===== src/rtl/pc_pkg.sv =====
// Shared constants for the program-counter unit: next-PC source encodings
// and the default exception vector.
package pc_pkg;

    localparam logic [2:0] SEL_SEQ = 3'd0;
    localparam logic [2:0] SEL_BR  = 3'd1;
    localparam logic [2:0] SEL_J   = 3'd2;
    localparam logic [2:0] SEL_JR  = 3'd3;
    localparam logic [2:0] SEL_RET = 3'd4;
    localparam logic [2:0] SEL_EXC = 3'd5;

    localparam logic [31:0] DEFAULT_EXC_VEC = 32'h0000_0080;

endpackage


===== src/rtl/ras_stack.sv =====
// Circular return-address stack: push overwrites the oldest entry when full,
// replace rewrites the top in place without moving the pointer.
module ras_stack #(
    parameter int ADDR_W    = 32,
    parameter int RAS_DEPTH = 4
) (
    input  logic              clk,
    input  logic              Reset,
    input  logic              push,
    input  logic              pop,
    input  logic              replace,
    input  logic [ADDR_W-1:0] push_data,
    output logic [ADDR_W-1:0] top,
    output logic              empty,
    output logic              full
);

    localparam int PTR_W = $clog2(RAS_DEPTH);
    localparam int CNT_W = $clog2(RAS_DEPTH + 1);
    localparam logic [CNT_W-1:0] DEPTH_C = CNT_W'(RAS_DEPTH);

    logic [ADDR_W-1:0] entries [RAS_DEPTH];
    logic [PTR_W-1:0]  wr_ptr;
    logic [CNT_W-1:0]  count;
    logic [PTR_W-1:0]  top_ptr;

    // The pointer addresses the next free slot, so the top lives one below it.
    assign top_ptr = wr_ptr - 1'b1;
    assign empty   = (count == '0);
    assign full    = (count == DEPTH_C);
    assign top     = empty ? '0 : entries[top_ptr];

    always_ff @(posedge clk) begin
        if (Reset) begin
            wr_ptr <= '0;
            count  <= '0;
            for (int i = 0; i < RAS_DEPTH; i++) begin
                entries[i] <= '0;
            end
        end else if (replace) begin
            entries[top_ptr] <= push_data;
        end else if (push) begin
            entries[wr_ptr] <= push_data;
            wr_ptr          <= wr_ptr + 1'b1;
            if (!full) begin
                count <= count + 1'b1;
            end
        end else if (pop && !empty) begin
            wr_ptr <= wr_ptr - 1'b1;
            count  <= count - 1'b1;
        end
    end

endmodule


===== src/rtl/pc_ras_unit.sv =====
// Program-counter register with six next-address sources, a return-address
// stack for call/return pairs and a registered misaligned-target flag.
module pc_ras_unit
    import pc_pkg::*;
#(
    parameter int               ADDR_W    = 32,
    parameter logic [ADDR_W-1:0] RESET_VEC = '0,
    parameter logic [31:0]      EXC_VEC   = DEFAULT_EXC_VEC,
    parameter int               RAS_DEPTH = 4
) (
    input  logic              clk,
    input  logic              Reset,
    input  logic              PCWre,
    input  logic [2:0]        pc_sel,
    input  logic              link,
    input  logic [15:0]       br_offset,
    input  logic [25:0]       j_index,
    input  logic [ADDR_W-1:0] jr_target,
    output logic [ADDR_W-1:0] currentIAddr,
    output logic [ADDR_W-1:0] ras_top,
    output logic              ras_empty,
    output logic              ras_full,
    output logic              misalign_err
);

    localparam logic [ADDR_W-1:0] EXC_ADDR = ADDR_W'(EXC_VEC);

    logic [ADDR_W-1:0] pc4;
    logic [ADDR_W-1:0] br_target;
    logic [ADDR_W-1:0] j_target;
    logic [ADDR_W-1:0] reg_target;
    logic [ADDR_W-1:0] next_pc;
    logic              is_reg_jump;
    logic              misaligned;
    logic              push_req;
    logic              pop_req;
    logic              do_replace;

    assign pc4       = currentIAddr + ADDR_W'(4);
    assign br_target = pc4 + {{(ADDR_W-18){br_offset[15]}}, br_offset, 2'b00};

    // Jump keeps the region bits of pc4 above bit 27.
    always_comb begin
        j_target       = pc4;
        j_target[27:0] = {j_index, 2'b00};
    end

    assign is_reg_jump = (pc_sel == SEL_JR) || (pc_sel == SEL_RET);
    assign reg_target  = ((pc_sel == SEL_RET) && !ras_empty) ? ras_top : jr_target;
    assign misaligned  = is_reg_jump && (reg_target[1:0] != 2'b00);

    always_comb begin
        next_pc = pc4;
        case (pc_sel)
            SEL_BR:  next_pc = br_target;
            SEL_J:   next_pc = j_target;
            SEL_JR:  next_pc = reg_target;
            SEL_RET: next_pc = reg_target;
            SEL_EXC: next_pc = EXC_ADDR;
            default: next_pc = pc4;
        endcase
        if (misaligned) begin
            next_pc = EXC_ADDR;
        end
    end

    // Call+return in one update rewrites the top; on an empty stack it is a push.
    assign push_req   = PCWre && link;
    assign pop_req    = PCWre && (pc_sel == SEL_RET);
    assign do_replace = push_req && pop_req && !ras_empty;

    ras_stack #(
        .ADDR_W   (ADDR_W),
        .RAS_DEPTH(RAS_DEPTH)
    ) u_ras (
        .clk      (clk),
        .Reset    (Reset),
        .push     (push_req && !do_replace),
        .pop      (pop_req && !do_replace),
        .replace  (do_replace),
        .push_data(pc4),
        .top      (ras_top),
        .empty    (ras_empty),
        .full     (ras_full)
    );

    always_ff @(posedge clk) begin
        if (Reset) begin
            currentIAddr <= RESET_VEC;
            misalign_err <= 1'b0;
        end else if (PCWre) begin
            currentIAddr <= next_pc;
            misalign_err <= misaligned;
        end else begin
            misalign_err <= 1'b0;
        end
    end

endmodule


===== config.mk =====
export PLATFORM = asap7
export DESIGN_NAME = pc_ras_unit
export DESIGN_NICKNAME = d
export VERILOG_FILES = /design/src/rtl/pc_pkg.sv /design/src/rtl/ras_stack.sv /design/src/rtl/pc_ras_unit.sv
export SDC_FILE = /design/constraint.sdc
export NUM_CORES = 1
export LEC_CHECK = 0
export BUFFER_PORTS_ARGS = -buffer_cell BUFx3_ASAP7_75t_R
export CAP_MARGIN = 30
export CORE_ASPECT_RATIO = 0.9
export CORE_MARGIN = 2
export CORE_UTILIZATION = 40
export CORNER = BC
export DETAILED_ROUTE_END_ITERATION = 10
export PLACE_DENSITY = 0.68
export REMOVE_ABC_BUFFERS = 1
export SYNTH_ARGS = -nofsm -noshare
export SYNTH_HDL_FRONTEND = slang
export SYNTH_SLANG_ARGS = --single-unit

===== constraint.sdc =====
# times in ps, capacitances in fF
create_clock -name clk -period 375 [get_ports clk]
set_input_delay 75 -clock clk [delete_from_list [all_inputs] [get_ports clk]]
set_output_delay 75 -clock clk [all_outputs]
set_load 10 [all_outputs]

======== After elaboration in Yosys (flattened, before gate mapping) ========
Memory sizes are Yosys's and may differ from the RTL's.
Index checks and enable logic that the tools add are counted.
word-level totals
  word-level logic and storage cells ...... 65
  bits in registers ....................... 38
  output and inout bits ................... 67
  memories kept ........................... 1
  RAM bits ................................ 128
operators by class
  muxes and demuxes ....................... 24
  bitwise gates (word level) .............. 2
  $add $sub $neg .......................... 6
  reduce and logical (&&, ||, !) cells .... 21
  equal/unequal tests ..................... 7
memories
  name           words  bits a word  rd ports  clocked after Yosys merged registers in  write ports  RTL line         text
  u_ras.entries  4      32           1         0                                        4            ras_stack.sv:22  logic [ADDR_W-1:0] entries [RAS_DEPTH];
operators by type and width
  operator                                           count
  2-to-1 mux 32 bit                                  5
  case mux 32 bit (4 select lines)                   1
  OR reduction 32 bit                                2
  adder 32 x 3 -> 32 bit (second input constant)     1
  adder 32 bit                                       1
  2-to-1 mux 1 bit                                   11
  == test 3 bit (second input constant)              3
  logical AND 1 bit                                  9
  2-to-1 mux 3 bit                                   3
  2-to-1 mux 2 bit                                   4
  == test 3 x 2 -> 1 bit (second input constant)     2
  nonzero test 2 bit                                 2
  OR reduction 2 bit                                 2
  adder 3 x 1 -> 3 bit (second input constant)       1
  == test 3 x 1 -> 1 bit (second input constant)     1
  zero test 3 bit                                    1
  AND reduction 3 bit                                1
  subtractor 3 x 1 -> 3 bit (second input constant)  1
  adder 2 x 1 -> 2 bit (second input constant)       1
  zero test 1 bit                                    2
  inequality test 2 bit (second input constant)      1
  NOT 1 bit                                          2
  AND reduction 2 bit                                1
  subtractor 2 x 1 -> 2 bit (second input constant)  1
  logical OR 1 bit                                   1

======== Logic depth before layout (Yosys ltp) ========
Gate-level depths: netlist (run 1).
  depth after elaboration ................. 12
  mapped depth ............................ 16
  gate-level depth less buffers ........... 14

======== By module ========
Synthesis (run 1) repeated with hierarchy kept, for this count alone.
unflattened totals
  cells, all modules ...................... 1,604
  area, all modules ....................... 190.794 µm²
modules (own cells, without submodules)
  module       sequential area each (µm²)  area each (µm²)  instances  cells an instance
  ras_stack    38.783                      103.766          1          852
  pc_ras_unit  9.040                       87.028           1          752

======== Worst setup path before layout (run 1) ========
No wires, ideal clock.
  kind .................................... reg2reg
  from .................................... register currentIAddr[2]
  to ...................................... register currentIAddr[17]
  setup time .............................. 10.3 ps
  slack ................................... -35.0 ps
  clock period less this slack ............ 410.0 ps
  arrival time ............................ 399.6 ps
  cell stages (with the launch flop) ...... 17
  path through ............................ DFFHQNx1 BUFx2 XOR2x2 FAx1 INVx1 FAx1 INVx1 AO221x1 BUFx2 AOI211x1 OR4x1 OR5x1 NAND3x1 XNOR2x2 AND3x1 OR4x1 OA211x2
on the way
  longest elaborated chain between the ends .. 4
RTL lines
  item                                RTL line           text
  start: declaration                  pc_ras_unit.sv:19  output logic [ADDR_W-1:0] currentIAddr,
  start signal: assignment            pc_ras_unit.sv:92  currentIAddr <= next_pc;
  adder 32 x 3 -> 32 bit *            pc_ras_unit.sv:39  assign pc4 = currentIAddr + ADDR_W'(4);
  adder 32 bit                        pc_ras_unit.sv:40  assign br_target = pc4 + {{(ADDR_W-18){br_offset[15]}}, br_offset, 2'b00};
  case mux 32 bit (4 select lines) *  pc_ras_unit.sv:54  case (pc_sel)
  2-to-1 mux 32 bit *                 pc_ras_unit.sv:62  if (misaligned) begin
Every way passes the cells marked *; elsewhere a longest branch is shown, timed or not.
A chain may end at the register's enable or synchronous reset.

======== Final worst setup path (run 1) ========
  from .................................... register currentIAddr[2]
  to ...................................... register currentIAddr[30]
The elaborated chain is that of the path after synthesis.

==> results of run 1 <==
-- cell type report --
type                    count  area, µm²
clock buffers              21      6.532
clock inverters            11      2.318
fillers                  2202      237.8
inverters                 121      5.293
multi-input cells        1141      121.0
flip-flops and latches    160      46.69
well taps                 148      4.316
tie cells                   2    0.08748
repair buffers            266      23.74
-- power by group through the flow --
stage	sequential, mW	clock [mW]	combinational (mW)
2_1_floorplan	0.710	0	0.425
3_3_place_gp	0.698	0	0.588
3_5_place_dp	0.698	0	0.590
4_1_cts	0.679	0.874	0.595
5_1_grt	0.679	0.892	0.622
6_report	0.679	0.869	0.604
-- flip-flops by register name, indices dropped and copies added (netlist names) --
name / count
misalign_err: 1
currentIAddr: 30
u_ras.count: 3
u_ras.entries: 124
u_ras.wr_ptr: 2
-- cell usage in the layout, fill, tap and decap left out, types with 19 or more instances in the layout --
cell type,Yosys,routed
DFFHQNx1,160,158
AND3x1,89,89
AO32x1,23,23
AO21x1,149,149
AND2x2,89,85
AO221x1,25,24
BUFx3,1,256
OR2x2,50,50
OAI21x1,91,91
NAND2x1,85,85
XNOR2x2,58,58
AOI21x1,19,19
OA21x2,54,54
AO22x1,19,19
INVx1,121,121
OR3x1,99,99
NOR2x1,104,102
OR4x1,23,23
OA211x2,55,55
-- cell families after synthesis --
family,share of synthesized area (%)
other cells,0.02408
buf+inv,7.921
flops,25.68
compound gates,29.72
simple gates,30.12
fa+ha+maj,0.6982
xor+xnor,5.834
-- how the worst max path moves through the flow --
| stage | cells after the start | end |
|---|---|---|
| after detailed placement | 15 | currentIAddr[17]$_SDFFE_PP0P_ |
| after CTS | 14 | currentIAddr[30]$_SDFFE_PP0P_ |
| final | 13 | currentIAddr[30]$_SDFFE_PP0P_ |
| after floorplan | 10 | currentIAddr[25]$_SDFFE_PP0P_ |
| after global routing | 13 | currentIAddr[30]$_SDFFE_PP0P_ |
| after global placement | 15 | currentIAddr[17]$_SDFFE_PP0P_ |
-- metrics by stage --
stage	TNS [ps]	instance area [µm²]	instances	total power [mW]
6_report	-7.688	209.9	1870	2.151
3_3_place_gp	-299.3	199.6	1827	1.286
3_5_place_dp	-352.3	199.6	1827	1.288
5_1_grt	-36.59	209.9	1870	2.193
2_1_floorplan	-21409	172.6	1424	1.136
4_1_cts	0	209.0	1863	2.148
-- metal layers --
layer / global-route usage [%] / share of wire (%)
M7: 0 / 0
M6: 0 / 0
M5: 2.806 / 4.2
M4: 2.229 / 12
M3: 19.18 / 48
M2: 22.58 / 36
-- worst register-to-register path, stage by stage (launching register included) --
cell	delay [ps]
DFFHQNx1	40
BUFx3	20
OR5x1	34
BUFx3	24
OR2x2	26
OR4x1	35
AO21x1	23
OR5x1	36
AO221x1	28
OR4x1	29
OAI21x1	13
NOR2x1	13
OR5x1	33
OA211x2	23
-- repair_timing --
action,in CTS,in global routing
resized for setup,3,9
pin swaps,7,19
gates cloned,0,1
setup buffers,4,6
setup endpoints to repair,13,17
==> flow_summary.toml, run 1 <==
[placed_design]
numPortBuffers = 145
dp_hpwl_um = 3955
pre_cts_ws_ps = -39.56
routabilityCongestion = 0.6138

[global_route]
grt_usage_pct = 9.634
overflow = 0
grt_max_degree = 50
grt_pass1_vias = 13580
grt_pass1_wl_um = 7824

[floorplan]
initial_core_util_pct = 40.58
row_count = 74
core_um2 = 447.8
io_pins = 148
die_y_um = 24.22
die_w_um = 26.46
die_area_um2 = 640.9

[sta]
fin_ws_ps = -5.665
fmax_mhz = 2627
hold_slack_ps = 35.13
post-route-min-period_ps = 380.7
setup_viol = 2
post-route-period-util_pct = 101.5
skew_ps = 5.341
relSlewSlack_pct = 52.07
worst_slew_pin_slew_ps = 153.4
hold_viol_final = 0
drv_slew = 0
rsz0062_at_grt = "true"

[synth]
async_reset_ff_share_pct = 0
synth_top_flop_cell = "DFFHQNx1"
avgSynthCellArea_um2 = 0.1175
synth_largest_area_cell = "DFFHQNx1"
synth_cells = 1546
synth-seq-area-share_pct = 25.68
syn_area_um2 = 181.7
synth_most_common_cell = "DFFHQNx1"
ys_types = 44
synth_top_area_share_pct = 25.68
ys_ff_latch = 160
synth_area_leaders = "DFFHQNx1, AO21x1, OAI21x1"
synth_common_cells = "DFFHQNx1, AO21x1, INVx1"
ys_warn_count = 1

[power]
p_comb_share_pct = 28.1
p_sw_mw = 0.6919
leakagePower_nw = 150.2
cellInternalPower_mw = 1.459
power_density_nw_per_um2 = 10250
swShare_pct = 32.17
irDropWorstVdd_uv = 5067
clkPwrFrac_pct = 40.4
pwr-share-seq_pct = 31.5

[clock_network]
clk_pin_slew_ps = 11
clockBufferDepth = 2
htree_levels = 4
clk_latency_ps = 61
cts-buffers-inserted = 17
cts_tree = "built"
clock_sinks = 160
cts-root-buf = "BUFx8"
hold_buffers = 0

[worst_setup_path]
r2r-end = "currentIAddr[30]$_SDFFE_PP0P_"
reg2reg_depth = 13
crit_slowest_cell = "DFFHQNx1"
reg2reg_setup_slack_ps = -6
critPathMaxFanout = 6
cp.required_ps = 430
worstPathArrival_ps = 436
end_kind = "register"
crit_path_start_kind = "register"
critical_path_class = "reg2reg"
path_buf_inv = 2
cp_cell_sequence = "BUFx3, OR5x1, BUFx3, OR2x2, OR4x1, AO21x1, OR5x1, AO221x1, OR4x1, OAI21x1, NOR2x1, OR5x1, OA211x2"
cpPeakStageDelay_ps = 40
r2r_start = "currentIAddr[2]$_SDFFE_PP0P_"
cp-startpoint = "currentIAddr[2]$_SDFFE_PP0P_"
cpMostUsedCell = "OR5x1"
critPathTopFamily = "simple AND/OR/NAND/NOR gates"

[min_path]
holdPathEnd = "u_ras.entries[3][18]$_DFFE_PP_"
hp-start = "u_ras.entries[3][18]$_DFFE_PP_"
hold_class = "reg2reg"
min_path_cells = 1

[flow_run]
drv_cap = 0

[route]
drcViolationCount = 0
num_vias = 15770
first_pass_iters = 4
post_drt_wl_per_cell_um = 2.843
dr_wl_m4_um = 622
m2_length_um = 1921
drtIter0Drc = 349
wirelength_um = 5317
wl_m3_um = 2550
ant_nets = 0
vias_per_cell = 8.432

[layout]
drive_gt1_share_pct = 37.51
areaGrowthSynthToFinish_pct = 15.55
final_util_pct = 46.89
finalNetCount = 1793
num_antenna_cells = 0

[outcome]
violations = "setup timing"
status = "complete, but fails checks"
Power figures use the tool's default switching activity.
==> run 2: changes to the inputs <==
--- a/config.mk
+++ b/config.mk
@@ -8,7 +8,6 @@
 export BUFFER_PORTS_ARGS = -buffer_cell BUFx3_ASAP7_75t_R
 export CAP_MARGIN = 30
 export CORE_ASPECT_RATIO = 0.9
-export CORE_MARGIN = 2
 export CORE_UTILIZATION = 40
 export CORNER = BC
 export DETAILED_ROUTE_END_ITERATION = 10
==> flow_summary.toml, run 2 (synthesized netlist as in run 1, its figures left out) <==
[sta]
fin_ws_ps = 3.492
hold_slack_ps = 35.18
post-route-period-util_pct = 99.07
skew_ps = 6.274
fmax_mhz = 2692
rsz0062_at_grt = "true"
setup_viol = 0
hold_viol_final = 0
drv_slew = 0
post-route-min-period_ps = 371.5
worst_slew_pin_slew_ps = 127.7
relSlewSlack_pct = 60.10

[worst_setup_path]
critical_path_class = "reg2reg"
cpPeakStageDelay_ps = 40
worstPathArrival_ps = 426
cp-startpoint = "currentIAddr[3]$_SDFFE_PP0P_"
critPathTopFamily = "simple AND/OR/NAND/NOR gates"
cp_cell_sequence = "BUFx3, OR5x1, BUFx6f, BUFx3, OAI21x1, AND2x2, XNOR2x2, OR2x2, OR5x1, NAND3x1, XNOR2x2, AND3x1, OR4x1, OA211x2"
critPathMaxFanout = 13
crit_slowest_cell = "OR5x1"
cp.required_ps = 430
crit_path_start_kind = "register"
end_kind = "register"
r2r_start = "currentIAddr[3]$_SDFFE_PP0P_"
path_buf_inv = 3

[flow_run]
drv_cap = 0

[clock_network]
cts_tree = "built"
cts-root-buf = "BUFx8"
hold_buffers = 0
htree_levels = 4
clk_pin_slew_ps = 11
cts-buffers-inserted = 17
clock_sinks = 160
clockBufferDepth = 2
clk_latency_ps = 61

[global_route]
overflow = 0
grt_usage_pct = 11.22
grt_max_degree = 79
grt_pass1_vias = 13880
grt_pass1_wl_um = 7616

[power]
leakagePower_nw = 153.7
irDropWorstVdd_uv = 4984
cellInternalPower_mw = 1.500
clkPwrFrac_pct = 40.6
p_comb_share_pct = 28.2
p_sw_mw = 0.6736
swShare_pct = 30.99
power_density_nw_per_um2 = 10260
pwr-share-seq_pct = 31.2

[layout]
final_util_pct = 47.33
instances_no_fill = 1875
finalNetCount = 1798
multi_input_area_um2 = 121.3
drive_gt1_share_pct = 37.81
num_antenna_cells = 0
final_common_cell = "BUFx3"
areaGrowthSynthToFinish_pct = 16.65
register_area_um2 = 46.69
reg_top3 = "u_ras.entries (124), currentIAddr (30), u_ras.count (3)"
design_area_um2 = 211.9
fillers = 2208
mostFrequentLayoutCells = "BUFx3, DFFHQNx1, AO21x1"
largest_register_ffs = 124
largest_register = "u_ras.entries"

[route]
wirelength_um = 5168
vias_per_cell = 8.351
drtIter0Drc = 464
first_pass_iters = 4
ant_nets = 0
num_vias = 15660
drcViolationCount = 0
post_drt_wl_per_cell_um = 2.756

[placed_design]
pre_cts_ws_ps = -37.40
numPortBuffers = 145
dp_hpwl_um = 3781
dp.cells = 1820
dpl_cell_area_um2 = 199.6
routabilityCongestion = 0.6201

[floorplan]
initial_core_util_pct = 40.58
die_y_um = 22.22
die_w_um = 24.46
io_pins = 148
die_area_um2 = 543.5
core_um2 = 447.8
row_count = 74

[min_path]
hold_class = "reg2reg"
hp-start = "u_ras.entries[3][19]$_DFFE_PP_"

[outcome]
status = "finished, final reports clean"
==> run 2: final timing paths <==
check	endpoint	slack [ps]	cells past startpoint
worst max register to register	currentIAddr[17]$_SDFFE_PP0P_	3	14
worst min register to register	u_ras.entries[3][19]$_DFFE_PP_	35	1
worst max-delay path	currentIAddr[17]$_SDFFE_PP0P_	3	14
worst min-delay path	u_ras.entries[3][19]$_DFFE_PP_	35	1
==> run 2: layout make-up <==
type,count,area share [%]
Clock buffer,24,3.357
Clock inverter,8,0.9012
Multi-Input combinational cell,1141,57.22
Tap cell,148,2.036
Sequential cell,160,22.03
Tie cell,2,0.04128
Inverter,121,2.504
Timing Repair Buffer,271,11.92
==> run 2: metal layers <==
| metal | share of wire, % | global-route usage [%] | wire [µm] |
|---|---|---|---|
| M7 | 0 | 0 | 0 |
| M6 | 0.019 | 0 | 1 |
| M5 | 3.8 | 2.809 | 197 |
| M4 | 12 | 2.345 | 634 |
| M3 | 48 | 22.53 | 2459 |
| M2 | 36 | 26.78 | 1875 |
==> run 2: worst register-to-register path, stage by stage (launching register included) <==
cell      delay [ps]
DFFHQNx1          39
BUFx3             21
OR5x1             36
BUFx6f            22
BUFx3             18
OAI21x1           12
AND2x2            23
XNOR2x2           26
OR2x2             19
OR5x1             41
NAND3x1           16
XNOR2x2           29
AND3x1            14
OR4x1             24
OA211x2           27
==> run 2: through the flow <==
| stage | TNS [ps] | power (mW) |
|---|---|---|
| 6_report | 0 | 2.174 |
| 5_1_grt | -31.47 | 2.216 |
| 4_1_cts | 0 | 2.160 |
| 3_5_place_dp | -319.4 | 1.289 |
| 3_3_place_gp | -276.2 | 1.287 |
| 2_1_floorplan | -21409 | 1.136 |
==> run 2: power by group through the flow <==
stage	Clock [mW]	Combinational, mW	Sequential, mW
CTS	0.888	0.592	0.680
global placement	0	0.588	0.699
global route	0.908	0.630	0.679
detailed placement	0	0.590	0.699
finish	0.883	0.612	0.679
floorplan	0	0.425	0.710
==> run 2: repair_timing <==
| action | CTS | global route |
|---|---|---|
| gates resized for setup | 2 | 18 |
| setup buffers | 3 | 19 |
| endpoints found under the hold margin | 0 | 0 |
| pin swaps | 3 | 30 |
| cloned | 0 | 1 |
| setup endpoints to repair | 6 | 31 |
==> run 3: changes to the inputs <==
--- a/config.mk
+++ b/config.mk
@@ -5,6 +5,7 @@
 export SDC_FILE = /design/constraint.sdc
 export NUM_CORES = 1
 export LEC_CHECK = 0
+export ABC_AREA = 1
 export BUFFER_PORTS_ARGS = -buffer_cell BUFx3_ASAP7_75t_R
 export CAP_MARGIN = 30
 export CORE_ASPECT_RATIO = 0.9
==> flow_summary.toml, run 3 <==
[sta]
post-route-min-period_ps = 364.8
setup_viol = 0
hold_viol_final = 0
rsz0062_at_grt = "false"
skew_ps = 6.538
hold_slack_ps = 41.28
finalSetupTns_ps = 0
post-route-period-util_pct = 97.29
fin_ws_ps = 10.17
worst_slew_pin_slew_ps = 168.0
fmax_mhz = 2741
relSlewSlack_pct = 47.50
drv_slew = 0

[layout]
design_area_um2 = 198.0
instances_no_fill = 1798
mostFrequentLayoutCells = "INVx1, BUFx3, DFFHQNx1"
drive_gt1_share_pct = 30.02
num_antenna_cells = 0
largest_register_ffs = 124
finalNetCount = 1723
final_common_cell = "INVx1"
largest_register = "u_ras.entries"
reg_top3 = "u_ras.entries (124), currentIAddr (30), u_ras.count (3)"
areaGrowthSynthToFinish_pct = 13.63
fillers = 2215
final_util_pct = 45.81

[route]
wl_m3_um = 2382
vias_per_cell = 7.949
dr_wl_m4_um = 562
m2_length_um = 1774
wirelength_um = 4862
drcViolationCount = 0
first_pass_iters = 4
num_vias = 14290
ant_nets = 0
drtIter0Drc = 323
post_drt_wl_per_cell_um = 2.704

[worst_setup_path]
crit_path_start_kind = "register"
critical_path_class = "reg2out"
worstPathArrival_ps = 290
cp.required_ps = 300
end_kind = "output pin"
critPathMaxFanout = 26

[synth]
synth-seq-area-share_pct = 26.78
synth_top_flop_cell = "DFFHQNx1"
async_reset_ff_share_pct = 0
synth_most_common_cell = "INVx1"
syn_area_um2 = 174.2
avgSynthCellArea_um2 = 0.1145
synth_top_area_share_pct = 26.78
synth_common_cells = "INVx1, DFFHQNx1, NAND2x1"
synth_area_leaders = "DFFHQNx1, NAND2x1, AO32x1"
synth_cells = 1521
ys_warn_count = 1
ys_types = 44
ys_ff_latch = 160
synth_largest_area_cell = "DFFHQNx1"

[floorplan]
die_area_um2 = 523.1
row_count = 73
die_y_um = 21.80
core_um2 = 432.1
initial_core_util_pct = 40.32
io_pins = 148
die_w_um = 24.00

[power]
irDropWorstVdd_uv = 6123
power.total_mw = 2.217
leakagePower_nw = 129.6
power_density_nw_per_um2 = 11200

[placed_design]
numPortBuffers = 145
dpl_cell_area_um2 = 188.5
dp_hpwl_um = 3650
dp.cells = 1765
pre_cts_ws_ps = 16.24
routabilityCongestion = 0.6258

[clock_network]
htree_levels = 4
clockBufferDepth = 2
cts-buffers-inserted = 17
hold_buffers = 0
clk_pin_slew_ps = 12
cts_tree = "built"
clk_latency_ps = 62
cts-root-buf = "BUFx8"
clock_sinks = 160

[global_route]
grt_usage_pct = 11.03
grt_max_degree = 109
grt_pass1_vias = 12890
overflow = 0
grt_pass1_wl_um = 7206

[outcome]
status = "finished, final reports clean"

[min_path]
hold_class = "reg2reg"

[flow_run]
drv_cap = 0
-- run 3: cell types whose count changed after synthesis, moves of 53 or more --
cell,change
AND3x1,-55
AO21x1,-53
NAND2x1,+58
INVx1,+142
AO32x1,+76
AOI21x1,+55
OR3x1,-98
XNOR2x2,-57
-- run 3: area by class of cell --
cell class	instances	area [µm²]	share of cell area, %
clock buffer	22	6.721	3.395
clock inverter	10	2.449	1.237
inverter	278	12.44	6.283
multi-input combinational	994	108.6	54.88
sequential	160	46.71	23.60
tap	146	4.257	2.151
tie	2	0.08748	0.04419
timing repair buffer	186	16.65	8.411
-- run 3: worst paths after layout --
kind	start	to	slack [ps]	depth (start not counted)
worst max-delay path	u_ras.wr_ptr[0]$_SDFFE_PP0P_	ras_top[23]	10	6
worst min-delay path	u_ras.entries[3][1]$_DFFE_PP_	u_ras.entries[3][1]$_DFFE_PP_	41	1
worst max register to register	currentIAddr[15]$_SDFFE_PP0P_	currentIAddr[30]$_SDFFE_PP0P_	15	16
worst min register to register	u_ras.entries[3][1]$_DFFE_PP_	u_ras.entries[3][1]$_DFFE_PP_	41	1
-- run 3: cells by family (layout without fill, tap and decap cells) --
group                      count (synthesis)  after routing  synth area share [%]
buffers and inverters                    366            496                 10.91
and+or+nand+nor                          444            444                 25.28
adders and majority gates                  7              7                0.6528
DFF                                      160            160                 26.78
other                                      1              2               0.02511
xor gates and xnor gates                  42             42                 3.917
AOI/OAI and AO/OA                        501            501                 32.43
-- run 3: worst max-delay path, stage by stage (launching register included) --
cell and delay (ps):
DFFHQNx2 57, NOR2x1 22, NOR2x2 36, OA211x2 42, AO221x1 29, AND2x2 20, BUFx3 21
-- run 3: metal layers --
metal | share of wire (%) | vias up | GRT usage, %
M1 | - | 5332 | -
M3 | 49 | 1040 | 22.88
M4 | 12 | 157 | 2.605
M5 | 2.8 | 4 | 2.140
M6 | 0.041 | 2 | 0
M2 | 36 | 7757 | 25.72
M7 | 0.062 | - | 0
-- run 3: power by group --
group          internal [mW]  switching, mW
Sequential             0.672         0.0171
Combinational          0.244          0.400
Clock                  0.543          0.340
-- run 3: repair_timing --
action | 4_1_cts | 5_1_grt
setup endpoints to repair | 24 | 4
setup buffers | 0 | 1
pin swaps | 0 | 1
resized for setup | 2 | 6
